==> src/rtl/mem_arbiter_if.sv <==
// Bundle of requester-side and memory-side signals for the two-port memory arbiter.
// The slave modport is the arbiter's view; master is the surrounding environment's view.
interface mem_arbiter_if #(
  parameter int DATA_W = 32,
  parameter int ADDR_W = 32
);
  logic              p0_req;
  logic              p1_req;
  logic              p0_wr;
  logic              p1_wr;
  logic [ADDR_W-1:0] p0_addr;
  logic [ADDR_W-1:0] p1_addr;
  logic [DATA_W-1:0] p0_wdata;
  logic [DATA_W-1:0] p1_wdata;
  logic              p0_gnt;
  logic              p1_gnt;
  logic              p0_rvalid;
  logic              p1_rvalid;
  logic [DATA_W-1:0] p0_rdata;
  logic [DATA_W-1:0] p1_rdata;
  logic              MemRd;
  logic              MemWr;
  logic [ADDR_W-1:0] Address;
  logic [DATA_W-1:0] WrData;
  logic [DATA_W-1:0] RdData;

  modport slave (
    input  p0_req, p1_req, p0_wr, p1_wr, p0_addr, p1_addr, p0_wdata, p1_wdata, RdData,
    output p0_gnt, p1_gnt, p0_rvalid, p1_rvalid, p0_rdata, p1_rdata,
           MemRd, MemWr, Address, WrData
  );

  modport master (
    output p0_req, p1_req, p0_wr, p1_wr, p0_addr, p1_addr, p0_wdata, p1_wdata, RdData,
    input  p0_gnt, p1_gnt, p0_rvalid, p1_rvalid, p0_rdata, p1_rdata,
           MemRd, MemWr, Address, WrData
  );
endinterface

==> src/rtl/mem_arbiter.sv <==
// Two-port memory arbiter: port 0 has priority, port 1 is forced after STARVE_MAX
// consecutive contested losses. Reads return one cycle after grant, routed by rd_id.
module mem_arbiter #(
  parameter int DATA_W     = 32,
  parameter int ADDR_W     = 32,
  parameter int STARVE_MAX = 4
) (
  input  logic          clk,
  input  logic          rst,
  mem_arbiter_if.slave  bus
);

  localparam logic [3:0] CNT_MAX = 4'(STARVE_MAX);

  logic [3:0]        starve_cnt_q, starve_cnt_d;
  logic              rd_pend_q, rd_pend_d;
  logic              rd_id_q, rd_id_d;
  logic              gnt0, gnt1, contested, rd_gnt, wr_gnt;
  logic [ADDR_W-1:0] addr_sel;
  logic [DATA_W-1:0] wdata_sel;

  always_comb begin
    contested = bus.p0_req & bus.p1_req;
    // Grants are masked by rst so every strobe is quiet while reset is held.
    gnt0      = ~rst & bus.p0_req & ~(bus.p1_req & (starve_cnt_q == CNT_MAX));
    gnt1      = ~rst & bus.p1_req & ~gnt0;
    rd_gnt    = (gnt0 & ~bus.p0_wr) | (gnt1 & ~bus.p1_wr);
    wr_gnt    = (gnt0 &  bus.p0_wr) | (gnt1 &  bus.p1_wr);
    addr_sel  = '0;
    wdata_sel = '0;
    if (gnt0) begin
      addr_sel  = bus.p0_addr;
      wdata_sel = bus.p0_wdata;
    end else if (gnt1) begin
      addr_sel  = bus.p1_addr;
      wdata_sel = bus.p1_wdata;
    end

    starve_cnt_d = starve_cnt_q;
    if (gnt1)
      starve_cnt_d = '0;
    else if (gnt0 && contested)
      starve_cnt_d = starve_cnt_q + 4'd1;

    rd_pend_d = rd_gnt;
    rd_id_d   = rd_gnt ? gnt1 : rd_id_q;
  end

  always_ff @(posedge clk or posedge rst) begin
    if (rst) begin
      starve_cnt_q <= '0;
      rd_pend_q    <= 1'b0;
      rd_id_q      <= 1'b0;
    end else begin
      starve_cnt_q <= starve_cnt_d;
      rd_pend_q    <= rd_pend_d;
      rd_id_q      <= rd_id_d;
    end
  end

  assign bus.p0_gnt  = gnt0;
  assign bus.p1_gnt  = gnt1;
  assign bus.MemRd   = rd_gnt;
  assign bus.MemWr   = wr_gnt;
  assign bus.Address = addr_sel;
  assign bus.WrData  = wdata_sel;

  // Read return: memory data is steered to the port captured at grant time.
  assign bus.p0_rvalid = rd_pend_q & ~rd_id_q;
  assign bus.p1_rvalid = rd_pend_q &  rd_id_q;
  assign bus.p0_rdata  = bus.p0_rvalid ? bus.RdData : '0;
  assign bus.p1_rdata  = bus.p1_rvalid ? bus.RdData : '0;

endmodule
==> src/flat_wrapper.sv <==
// flat-port wrapper written by rule: the top's interface ports become plain ports
module mem_arbiter_flat 
#(
  parameter int DATA_W     = 32,
  parameter int ADDR_W     = 32,
  parameter int STARVE_MAX = 4
)
  (clk, rst, bus_p0_req, bus_p1_req, bus_p0_wr, bus_p1_wr, bus_p0_addr, bus_p1_addr, bus_p0_wdata, bus_p1_wdata, bus_RdData, bus_p0_gnt, bus_p1_gnt, bus_p0_rvalid, bus_p1_rvalid, bus_p0_rdata, bus_p1_rdata, bus_MemRd, bus_MemWr, bus_Address, bus_WrData);
  mem_arbiter_if #(.DATA_W(DATA_W), .ADDR_W(ADDR_W)) bus_i ();
  input  logic clk;
  input  logic rst;
  input wire logic [$bits(bus_i.p0_req)-1:0] bus_p0_req;
  input wire logic [$bits(bus_i.p1_req)-1:0] bus_p1_req;
  input wire logic [$bits(bus_i.p0_wr)-1:0] bus_p0_wr;
  input wire logic [$bits(bus_i.p1_wr)-1:0] bus_p1_wr;
  input wire logic [$bits(bus_i.p0_addr)-1:0] bus_p0_addr;
  input wire logic [$bits(bus_i.p1_addr)-1:0] bus_p1_addr;
  input wire logic [$bits(bus_i.p0_wdata)-1:0] bus_p0_wdata;
  input wire logic [$bits(bus_i.p1_wdata)-1:0] bus_p1_wdata;
  input wire logic [$bits(bus_i.RdData)-1:0] bus_RdData;
  output wire logic [$bits(bus_i.p0_gnt)-1:0] bus_p0_gnt;
  output wire logic [$bits(bus_i.p1_gnt)-1:0] bus_p1_gnt;
  output wire logic [$bits(bus_i.p0_rvalid)-1:0] bus_p0_rvalid;
  output wire logic [$bits(bus_i.p1_rvalid)-1:0] bus_p1_rvalid;
  output wire logic [$bits(bus_i.p0_rdata)-1:0] bus_p0_rdata;
  output wire logic [$bits(bus_i.p1_rdata)-1:0] bus_p1_rdata;
  output wire logic [$bits(bus_i.MemRd)-1:0] bus_MemRd;
  output wire logic [$bits(bus_i.MemWr)-1:0] bus_MemWr;
  output wire logic [$bits(bus_i.Address)-1:0] bus_Address;
  output wire logic [$bits(bus_i.WrData)-1:0] bus_WrData;
  assign bus_i.p0_req = bus_p0_req;
  assign bus_i.p1_req = bus_p1_req;
  assign bus_i.p0_wr = bus_p0_wr;
  assign bus_i.p1_wr = bus_p1_wr;
  assign bus_i.p0_addr = bus_p0_addr;
  assign bus_i.p1_addr = bus_p1_addr;
  assign bus_i.p0_wdata = bus_p0_wdata;
  assign bus_i.p1_wdata = bus_p1_wdata;
  assign bus_i.RdData = bus_RdData;
  assign bus_p0_gnt = bus_i.p0_gnt;
  assign bus_p1_gnt = bus_i.p1_gnt;
  assign bus_p0_rvalid = bus_i.p0_rvalid;
  assign bus_p1_rvalid = bus_i.p1_rvalid;
  assign bus_p0_rdata = bus_i.p0_rdata;
  assign bus_p1_rdata = bus_i.p1_rdata;
  assign bus_MemRd = bus_i.MemRd;
  assign bus_MemWr = bus_i.MemWr;
  assign bus_Address = bus_i.Address;
  assign bus_WrData = bus_i.WrData;
  mem_arbiter #(.DATA_W(DATA_W), .ADDR_W(ADDR_W), .STARVE_MAX(STARVE_MAX)) u_core (.clk(clk), .rst(rst), .bus(bus_i));
endmodule
==> config.mk <==
export PLATFORM = asap7
export DESIGN_NAME = mem_arbiter_flat
export DESIGN_NICKNAME = d
export VERILOG_FILES = /design/src/rtl/mem_arbiter_if.sv /design/src/rtl/mem_arbiter.sv /design/src/flat_wrapper.sv
export SDC_FILE = /design/constraint.sdc
export NUM_CORES = 1
export LEC_CHECK = 0
export BUFFER_PORTS_ARGS = -buffer_cell BUFx2_ASAP7_75t_R
export CORE_MARGIN = 1
export CORE_UTILIZATION = 36
export CORNER = BC
export CTS_BUF_LIST = BUFx8_ASAP7_75t_R
export CTS_CLUSTER_SIZE = 8
export DETAILED_ROUTE_END_ITERATION = 16
export GPL_TIMING_DRIVEN = 0
export HOLD_SLACK_MARGIN = 5.0
export PLACE_DENSITY = 0.92
export SKIP_LAST_GASP = 1
export SYNTH_ARGS = -nofsm -noshare
export SYNTH_HDL_FRONTEND = slang
export SYNTH_SLANG_ARGS = --single-unit
==> constraint.sdc <==
# times in ps, capacitances in fF
create_clock -name clk -period 535 [get_ports clk]
set_input_delay 80.25 -clock clk [delete_from_list [all_inputs] [get_ports clk]]
set_output_delay 80.25 -clock clk [all_outputs]
set_load 5 [all_outputs]
Word-level counts from Yosys, hierarchy flattened
Cells that the tools add are included.

Bits in writable memories: 0. Memories kept: 0. Input port bits: 166. Logic and storage cells: 35. ROM bits: 0. Bits in latches: 0. Bits in registers: 6. Output and inout port bits: 134.

Magnitude comparators: 0. Muxes and demuxes: 8. Divide/modulo/power cells: 0. Equality and inequality tests: 1. Reduce and logical (&&, ||, !) cells: 2. Add/subtract/negate cells: 1. Multiply operators: 0. Bitwise operators: 20. Shift operators: 0.

Operators with widths (number): 2-to-1 mux 32 bit (6); bitwise AND 1 bit (12); 2-to-1 mux 4 bit (2); NOT 1 bit (6); adder 4 x 1 -> 4 bit (second input constant) (1); == test 4 x 3 -> 1 bit (second input constant) (1); bitwise OR 1 bit (2); nonzero test 2 bit (1); logical AND 1 bit (1).

Logic depth before layout (Yosys ltp)
Gate-level depths: netlist of run 1.

Depth after elaboration: 8. Gate-level depth with buffers: 6. Gate-level depth less buffers: 4.

Worst setup path before layout of run 1
Ideal clock, no wire load.

Path type: input-to-output. Start: input bus_p1_req. End: output bus_WrData[23]. Slack: 257.0 ps. Data arrival time: 197.7 ps. Stages: 6. Path buffers: 3. Required time: 454.8 ps. Cell sequence: BUFx2 > AO31x2 > NOR2x2 > BUFx6f > BUFx6f > AO21x1.

Cells in the longest elaborated chain, start to end: 7. Elaborated cells between the ends (all ways): 8. Those cells by class: 2 x mux; 6 x bitwise.

RTL lines: start: declaration (line flat_wrapper.sv:13) `input wire logic [$bits(bus_i.p1_req)-1:0] bus_p1_req;`; bitwise AND 1 bit (*) (line mem_arbiter.sv:25) `gnt0 = ~rst & bus.p0_req & ~(bus.p1_req & (starve_cnt_q == CNT_MAX));`; NOT 1 bit (*) (line mem_arbiter.sv:25); bitwise AND 1 bit (*) (line mem_arbiter.sv:25); net bus_p0_gnt (line flat_wrapper.sv:21) `output wire logic [$bits(bus_i.p0_gnt)-1:0] bus_p0_gnt;`; NOT 1 bit (line mem_arbiter.sv:26) `gnt1 = ~rst & bus.p1_req & ~gnt0;`; bitwise AND 1 bit (line mem_arbiter.sv:26); 2-to-1 mux 32 bit (line mem_arbiter.sv:34) `end else if (gnt1) begin`; 2-to-1 mux 32 bit (*) (line mem_arbiter.sv:31) `if (gnt0) begin`; end: declaration (line flat_wrapper.sv:30) `output wire logic [$bits(bus_i.WrData)-1:0] bus_WrData;`.

Mark *: on every way through the listed nets, which the timed path passes. The rest lies on a longest branch.

Final worst setup path of run 1
Start: register u_core.starve_cnt_q[0]. End: output bus_WrData[13].

Cells in the longest elaborated chain, start to end: 8.

RTL lines: start: declaration (line mem_arbiter.sv:15) `logic [3:0] starve_cnt_q, starve_cnt_d;`; start signal: assignment (line mem_arbiter.sv:55) `starve_cnt_q <= starve_cnt_d;`; == test 4 x 3 -> 1 bit (*) (line mem_arbiter.sv:25); bitwise AND 1 bit (*) (line mem_arbiter.sv:25); NOT 1 bit (*) (line mem_arbiter.sv:25); bitwise AND 1 bit (*) (line mem_arbiter.sv:25); NOT 1 bit (line mem_arbiter.sv:26); bitwise AND 1 bit (line mem_arbiter.sv:26); 2-to-1 mux 32 bit (line mem_arbiter.sv:34); 2-to-1 mux 32 bit (*) (line mem_arbiter.sv:31).

Every way passes the cells marked *; elsewhere a longest branch is shown, timed or not.

==> results.cfg, run 1 <==
[routing]
drt_drc_violations_left = 0
wl_m2_um = 401
drt_iter0_drc = 111
ant_nets = 0
wl_m4_um = 273
wl_mm = 1.42
num_vias = 4226
route.m3.wl_um = 583
wl_per_cell_um = 2.21
vias_per_cell = 6.57
dr.pass1.iters = 4

[synthesis]
synth_area_um2 = 26.9
yosys_warnings = 1
avgSynthCellArea_um2 = 0.0980
seq_area_frac_synth = 0.0844
synth_cells = 275
synth_cell_type_count = 23
ys_ff_latch = 6

[hold_path]
hold_depth = 1
min_path_type = flop to flop

[clock_tree]
cts_made_buffers = 3
cts_resized = 0
tritoncts = built
htree_levels = 1
cts_setup_buffers = 0
clk_pin_slew_ps = 7
cts_root_buffer = BUFx8
cts_sinks = 6
clk_latency_ps = 31
cts_hold_buf = 0
cts_buffer_depth = 2

[placed_design]
portBuffers = 298
dp_cells = 640
gp_congestion = 0.662
hpwl_mm = 1.26

[timing]
tns_ps = 0
rsz0062_at_grt = false
min_period_over_period = 0.582
slew_headroom = 0.860
fmaxAchievable_ghz = 3.21
clock-skew-final_ps = 0.557
setup_viol_count_final = 0
hold_viol = 0
drv_slew = 0
period_needed_ps = 311
tightest_slew_ps = 44.9

[critical_path]
path_depth = 7
worstPathArrival_ps = 231
cp_slowest_stage_delay_ps = 55
path_cells = AND3x1 > AO31x2 > NOR2x2 > BUFx6f > BUFx3 > AO21x2 > BUFx2
critPathKind = flop to output pin
required_ps = 455
crit_slowest_cell = DFFASRHQNx1
worst-path-buf-inv = 3
r2r_cells = 6
critPathLaunchType = flop
crit_fanout = 10
worst_setup_path_end_kind = output pin
crit_family = buffers and inverters

[finish]
layout_common_cells = BUFx2, AND4x1, AO21x1
layout_commonest_cell = BUFx2
antenna_cells = 0
finalNonFillerCells = 643
drive_above_1_share = 0.685
syn_to_final_growth_pct = 90.1
nNetsFinal = 749

[floorplan]
coreArea_um2 = 71.9
initial_core_util = 0.375
rows = 31
chipWidth_um = 10.7
ios = 300
design.die.area_um2 = 113
dieHeight_um = 10.7

[status]
status = completed

[global_routing]
grt_pass1_wl_mm = 2.05
grt_max_degree = 16
grt_usage = 0.143
grt_pass1_vias = 4038
globalRouteOverflowTotal = 0

[pwr]
ir_drop_v = 0.00112
powerDensity_nw_per_um2 = 4250
p_leak_nw = 33.7

[flow_run]
maxCapViolations = 0
path summary, 6_finish.rpt:
kind                                                          from                                 end  slack [ps]
min in group asynchronous                                      rst  u_core.starve_cnt_q[2]$_DFFE_PP0P_          91
worst max-delay path            u_core.starve_cnt_q[0]$_DFFE_PP0P_                      bus_WrData[13]         224
worst max register to register  u_core.starve_cnt_q[0]$_DFFE_PP0P_          u_core.rd_id_q$_DFFE_PP0P_         353
worst min-delay path            u_core.starve_cnt_q[0]$_DFFE_PP0P_  u_core.starve_cnt_q[0]$_DFFE_PP0P_          49
worst min register to register  u_core.starve_cnt_q[0]$_DFFE_PP0P_  u_core.starve_cnt_q[0]$_DFFE_PP0P_          49
max in group asynchronous                                      rst          u_core.rd_pend_q$_DFF_PP0_         426
synthesized netlist by cell type (all sizes together):
cell type   n  area share
AND2       34        0.11
AND3       34        0.11
AND4       67        0.25
AO21       68        0.23
AO22        1      0.0049
AO31        1      0.0087
AOI22       1      0.0054
BUF        39        0.12
DFFASRHQN   6       0.084
INV         9       0.015
NAND2       2      0.0065
NOR2        4       0.015
OAI21       2      0.0087
OR3         3      0.0097
OR4         1      0.0038
OR5         1      0.0043
TIEHI       1      0.0016
XNOR2       1      0.0060
registers in the layout, summed over array words and instances, names as in the netlist:
name and cells:
u_core.rd_id_q 1, u_core.starve_cnt_q 4, u_core.rd_pend_q 1
metrics by stage:
step	utilization	hold slack [ps]	setup slack [ps]	area, um^2	power (W)
final	0.713	49.1	224	51.2	0.000218
after detailed placement	0.705	48.7	231	50.7	0.000185
after floorplan	-	45.6	257	27.2	0.000124
after global routing	0.713	51.6	214	51.2	0.000224
after global placement	0.705	47.4	232	50.7	0.000183
after CTS	0.713	49.1	225	51.2	0.000218
cells by family after synthesis:
group                     Yosys count  synth area share
xor gates and xnor gates            1           0.00595
buffers and inverters              48             0.134
DFF                                 6            0.0844
and+or+nand+nor                   146             0.515
other                               1           0.00162
AOI/OAI and AO/OA                  73             0.259
layout make-up:
type / instances / area [um^2]
plain buffers: 39 / 3.22
clock buffers: 3 / 0.525
fillers: 421 / 20.6
inverters: 9 / 0.394
multi-input cells: 220 / 21.0
flip-flops and latches: 6 / 2.27
well taps: 62 / 1.81
tie cells: 6 / 0.262
repair buffers: 298 / 21.7
layer usage:
metal  vias up  part of all wire  GRT usage
M7           -                 0          0
M6           0                 0          0
M5           0              0.11     0.0851
M4         160              0.19     0.0869
M3         473              0.41      0.269
M2        1959              0.28      0.263
M1        1634                 -          -
worst reg2reg max path, delay by kind of cell (launching register included):
| family | cells | stage delay [ps] |
|---|---|---|
| DFF | 1 | 55 |
| and+or+nand+nor | 2 | 40 |
| AOI/OAI and AO/OA | 2 | 37 |
| buffers and inverters | 2 | 36 |
report_power, final:
| group | total (W) | internal [W] | switching (W) | leakage (nW) |
|---|---|---|---|---|
| logic | 0.000166 | 0.0000735 | 0.0000926 | 32.6 |
| registers | 0.0000193 | 0.0000161 | 0.00000314 | 0.643 |
| clock network | 0.0000324 | 0.0000252 | 0.00000718 | 0.457 |
| total | 0.000218 | 0.000115 | 0.000103 | 33.7 |
No activity file was read; power rests on OpenSTA's default activity.
==> run 2: changes to the inputs <==
--- a/config.mk
+++ b/config.mk
@@ -7,14 +7,14 @@
 export LEC_CHECK = 0
 export BUFFER_PORTS_ARGS = -buffer_cell BUFx2_ASAP7_75t_R
 export CORE_MARGIN = 1
-export CORE_UTILIZATION = 36
+export CORE_UTILIZATION = 34
 export CORNER = BC
 export CTS_BUF_LIST = BUFx8_ASAP7_75t_R
 export CTS_CLUSTER_SIZE = 8
 export DETAILED_ROUTE_END_ITERATION = 16
 export GPL_TIMING_DRIVEN = 0
 export HOLD_SLACK_MARGIN = 5.0
-export PLACE_DENSITY = 0.92
+export PLACE_DENSITY = 0.88
 export SKIP_LAST_GASP = 1
 export SYNTH_ARGS = -nofsm -noshare
 export SYNTH_HDL_FRONTEND = slang
==> constraint.sdc (replaced) <==
# times in ps, capacitances in fF
create_clock -name clk -period 320 [get_ports clk]
set_input_delay 48 -clock clk [delete_from_list [all_inputs] [get_ports clk]]
set_output_delay 48 -clock clk [all_outputs]
set_load 5 [all_outputs]
==> run 2 against run 1 <==
Against the previous run:
- cell area rose by 0.11%
- clock power rose by 66%
- routed wire length fell by 3.2%
- critical path depth did not move
- die area rose by 4.8%
- cell count rose by 0.31%
- worst setup slack got worse by 180 ps
- power rose by 66%
- largest power group unchanged
- non-clock buffer count did not move
- count of clock-buffer cells in the layout did not move
==> results.cfg, run 2 (synthesis results as in run 1) <==
[clock_tree]
cts_made_buffers = 3
cts_root_buffer = BUFx8
cts_hold_buf = 0
cts_sinks = 6
clk_latency_ps = 31
htree_levels = 1
cts_buffer_depth = 2
clk_pin_slew_ps = 7
cts_resized = 0
tritoncts = built
cts_setup_buffers = 0

[finish]
antenna_cells = 0
regMostFlops = u_core.starve_cnt_q
layout_common_cells = BUFx2, AND4x1, AO21x1
fin_area_um2 = 51.3
top_regs = u_core.starve_cnt_q (4), u_core.rd_id_q (1), u_core.rd_pend_q (1)
layout_commonest_cell = BUFx2
nNetsFinal = 749
drive_above_1_share = 0.685
regArea_um2 = 2.27
fin_util = 0.670
largest_reg_flops = 4
multi_input_area_um2 = 21.0
syn_to_final_growth_pct = 90.3
fillers = 473

[placed_design]
portBuffers = 298
hpwl_mm = 1.22
placed_area_um2 = 50.8
gp_congestion = 0.618
dp_slack_ps = 75.4

[routing]
ant_nets = 0
wl_mm = 1.38
num_vias = 4209
wl_m4_um = 221
vias_per_cell = 6.53
route.m3.wl_um = 561
wl_per_cell_um = 2.13
wl_m2_um = 446
drt_iter0_drc = 118
drt_drc_violations_left = 0
dr.pass1.iters = 4

[timing]
setup_viol_count_final = 0
period_needed_ps = 278
fmaxAchievable_ghz = 3.60
hold_viol = 0
slew_headroom = 0.857
min_period_over_period = 0.869
tightest_slew_ps = 45.7
drv_slew = 0
rsz0062_at_grt = false
tns_ps = 0
clock-skew-final_ps = 0.535
holdWs_ps = 31.7
setup_ws_ps = 41.9

[critical_path]
worstPathArrival_ps = 230
worst-path-buf-inv = 3
critPathLaunchType = flop
r2r_cells = 6
required_ps = 272
worst_setup_path_end_kind = output pin
r2r_end = u_core.rd_id_q$_DFFE_PP0P_
crit_fanout = 10
r2r_slack_ps = 139
reg2reg_from = u_core.starve_cnt_q[0]$_DFFE_PP0P_
critPathKind = flop to output pin
path_cells = AND3x1 > AO31x2 > NOR2x2 > BUFx6f > BUFx3 > AO21x2 > BUFx2
crit_family = buffers and inverters
cp-endpoint = bus_WrData[22]
crit_path_start = u_core.starve_cnt_q[0]$_DFFE_PP0P_
path_depth = 7
crit_slowest_cell = DFFASRHQNx1
cp_slowest_stage_delay_ps = 55

[pwr]
clkPwrFrac = 0.149
power.internal_w = 0.000192
p_leak_nw = 33.7
combPwrFrac = 0.763
p_switching_w = 0.000171
seqPwrFrac = 0.089
swShare = 0.470
ir_drop_v = 0.00198
powerDensity_nw_per_um2 = 7070

[status]
status = completed

[global_routing]
globalRouteOverflowTotal = 0
grt_max_degree = 16
grt_pass1_wl_mm = 2.07
grt_pass1_vias = 4085
grt_usage = 0.134

[floorplan]
dieHeight_um = 10.9
ios = 300
rows = 32
initial_core_util = 0.352
coreArea_um2 = 76.5
design.die.area_um2 = 119
chipWidth_um = 10.9

[flow_run]
maxCapViolations = 0

[hold_path]
min_path_type = input port to flop
hp-start = bus_p0_wr
-- run 2: worst min path at each step --
stage,endpoint,depth (start not counted)
after floorplan,u_core.starve_cnt_q[0]$_DFFE_PP0P_,1
after global placement,u_core.starve_cnt_q[0]$_DFFE_PP0P_,1
after detailed placement,u_core.starve_cnt_q[0]$_DFFE_PP0P_,1
after CTS,u_core.rd_id_q$_DFFE_PP0P_,3
after global routing,u_core.rd_id_q$_DFFE_PP0P_,3
final,u_core.rd_id_q$_DFFE_PP0P_,3
-- run 2: layer usage --
metal | global-route usage | share of wire
M2 | 0.274 | 0.32
M3 | 0.237 | 0.41
M4 | 0.0702 | 0.16
M5 | 0.0799 | 0.11
M6 | 0 | 0
M7 | 0 | 0
-- run 2: metrics by stage --
stage | total power, W | instances
2_1_floorplan | 0.000208 | 280
4_1_cts | 0.000363 | 645
3_3_place_gp | 0.000306 | 642
6_report | 0.000363 | 645
5_1_grt | 0.000374 | 645
3_5_place_dp | 0.000308 | 642
-- run 2: power groups by stage --
| stage | Clock (W) | Sequential, W | Combinational, W |
|---|---|---|---|
| floorplan | 0 | 0.0000318 | 0.000176 |
| global placement | 0 | 0.0000323 | 0.000274 |
| detailed placement | 0 | 0.0000323 | 0.000276 |
| CTS | 0.0000546 | 0.0000321 | 0.000277 |
| global route | 0.0000558 | 0.0000325 | 0.000285 |
| finish | 0.0000539 | 0.0000321 | 0.000277 |
-- run 2: area by class of cell --
| cell class | instances | area share |
|---|---|---|
| Clock buffer | 3 | 0.0102 |
| Tie cell | 6 | 0.00512 |
| Timing Repair Buffer | 298 | 0.424 |
| Buffer | 39 | 0.0628 |
| Inverter | 9 | 0.00768 |
| Multi-Input combinational cell | 220 | 0.410 |
| Tap cell | 64 | 0.0364 |
| Sequential cell | 6 | 0.0444 |
-- run 2: worst reg2reg max path: cells and delay by family (launching register included) --
family	cells	stage delay [ps]
flops	1	55
simple gates	2	40
compound gates	2	36
buf+inv	2	36
==> run 3: changes to the inputs <==
--- a/config.mk
+++ b/config.mk
@@ -14,7 +14,7 @@
 export DETAILED_ROUTE_END_ITERATION = 16
 export GPL_TIMING_DRIVEN = 0
 export HOLD_SLACK_MARGIN = 5.0
-export PLACE_DENSITY = 0.88
+export PLACE_DENSITY = 0.95
 export SKIP_LAST_GASP = 1
 export SYNTH_ARGS = -nofsm -noshare
 export SYNTH_HDL_FRONTEND = slang
==> run 3 against run 2 <==
Against the previous run:
- sequential cell count stayed put
- non-clock buffer count did not move
- worst setup slack got worse by 2.9 ps
- cell count is the same
- clock power rose by 0.7%
- hold slack got worse by 0.079 ps
- sequential share of layout area did not move
- via count fell by 0.90%
- die area stayed put
==> results.cfg, run 3 (synthesis results as in run 1) <==
[critical_path]
worstPathArrival_ps = 233
path_cells = AND3x1 > AO31x2 > NOR2x2 > BUFx6f > BUFx3 > AO21x2 > BUFx2
crit_slowest_cell = DFFASRHQNx1
r2r_end = u_core.rd_id_q$_DFFE_PP0P_
worst_setup_path_end_kind = output pin
cp_slowest_stage_delay_ps = 56
critPathLaunchType = flop
r2r_slack_ps = 137
r2r_cells = 6
required_ps = 272
critPathKind = flop to output pin
reg2reg_from = u_core.starve_cnt_q[0]$_DFFE_PP0P_
crit_fanout = 10

[routing]
wl_m2_um = 415
wl_per_cell_um = 2.07
ant_nets = 0
drt_iter0_drc = 169
vias_per_cell = 6.47
route.m3.wl_um = 536
maxUsedRoutingLayer = M5
num_vias = 4171
dr.pass1.iters = 4
drt_drc_violations_left = 0
wl_m4_um = 228
wl_mm = 1.34

[placed_design]
hpwl_mm = 1.19
portBuffers = 298
gp_congestion = 0.621

[finish]
drive_above_1_share = 0.685
fillers = 418
layout_commonest_cell = BUFx2
largest_reg_flops = 4
syn_to_final_growth_pct = 90.3
layout_common_cells = BUFx2, AND4x1, AO21x1
nNetsFinal = 749
antenna_cells = 0
top_regs = u_core.starve_cnt_q (4), u_core.rd_id_q (1), u_core.rd_pend_q (1)
regMostFlops = u_core.starve_cnt_q
fin_util = 0.670

[clock_tree]
htree_levels = 1
clk_pin_slew_ps = 7
clk_latency_ps = 31
cts_made_buffers = 3
cts_hold_buf = 0
cts_buffer_depth = 2
cts_resized = 0
tritoncts = built
cts_sinks = 6
cts_setup_buffers = 0
cts_root_buffer = BUFx8

[pwr]
ir_drop_v = 0.00209
powerDensity_nw_per_um2 = 7080
p_leak_nw = 33.7

[timing]
setup_viol_count_final = 0
rsz0062_at_grt = false
clock-skew-final_ps = 0.464
hold_viol = 0
slew_headroom = 0.862
fmaxAchievable_ghz = 3.56
min_period_over_period = 0.878
drv_slew = 0
period_needed_ps = 281
tightest_slew_ps = 44.1
tns_ps = 0

[hold_path]
hold_depth = 3
whs_endpoint = u_core.rd_id_q$_DFFE_PP0P_
min_path_type = input port to flop
hp-start = bus_p0_wr

[floorplan]
initial_core_util = 0.352
rows = 32
design.die.area_um2 = 119
ios = 300
chipWidth_um = 10.9
dieHeight_um = 10.9
coreArea_um2 = 76.5

[global_routing]
grt_usage = 0.131
grt_pass1_vias = 4024
globalRouteOverflowTotal = 0
grt_max_degree = 16
grt_pass1_wl_mm = 2.04

[status]
status = completed

[flow_run]
maxCapViolations = 0
==> run 3: worst max path at each step <==
stage | slack (ps) | start | cells after the start | end
floorplan | 99 | u_core.starve_cnt_q[0]$_DFFE_PP0P_ | 6 | bus_WrData[23]
global placement | 77 | u_core.starve_cnt_q[0]$_DFFE_PP0P_ | 7 | bus_WrData[18]
detailed placement | 75 | u_core.starve_cnt_q[0]$_DFFE_PP0P_ | 7 | bus_WrData[22]
CTS | 41 | u_core.starve_cnt_q[0]$_DFFE_PP0P_ | 7 | bus_WrData[22]
global route | 33 | u_core.starve_cnt_q[0]$_DFFE_PP0P_ | 7 | bus_WrData[18]
finish | 39 | u_core.starve_cnt_q[0]$_DFFE_PP0P_ | 7 | bus_WrData[22]
==> run 3: power breakdown <==
part	total, W	switching (W)	internal, W
clock network	0.0000543	0.0000121	0.0000422
registers	0.0000324	0.00000542	0.0000270
logic	0.000276	0.000153	0.000123
total	0.000363	0.000171	0.000192
==> run 3: area by class of cell <==
| type | instances | area, um^2 | area share |
|---|---|---|---|
| Buffer | 39 | 3.22 | 0.0628 |
| Inverter | 9 | 0.394 | 0.00768 |
| Timing Repair Buffer | 298 | 21.7 | 0.424 |
| Tie cell | 6 | 0.262 | 0.00512 |
| Sequential cell | 6 | 2.27 | 0.0444 |
| Tap cell | 64 | 1.87 | 0.0364 |
| Multi-Input combinational cell | 220 | 21.0 | 0.410 |
| Clock buffer | 3 | 0.525 | 0.0102 |
==> run 3: routing by layer <==
metal | global-route usage | vias to the layer above
M2 | 0.267 | 1935
M4 | 0.0682 | 157
M3 | 0.224 | 445
M5 | 0.0903 | 0
M1 | - | 1634
M6 | 0 | 0
M7 | 0 | -
==> run 3: critical path, delay by kind of cell (launching register included) <==
kind                   cells  cell delay [ps]
buffers and inverters      3               58
DFF                        1               56
AOI/OAI and AO/OA          2               44
and+or+nand+nor            2               39
==> run 3: per-stage QoR <==
| step | instances | power (W) | setup WS, ps | hold slack (ps) | instance area (um^2) |
|---|---|---|---|---|---|
| after floorplan | 280 | 0.000208 | 99.0 | 45.6 | 27.2 |
| after global placement | 642 | 0.000306 | 77.2 | 47.2 | 50.8 |
| after detailed placement | 642 | 0.000309 | 75.4 | 48.7 | 50.8 |
| after CTS | 645 | 0.000364 | 41.1 | 31.9 | 51.3 |
| after global routing | 645 | 0.000374 | 33.2 | 32.6 | 51.3 |
| final | 645 | 0.000363 | 38.9 | 31.6 | 51.3 |
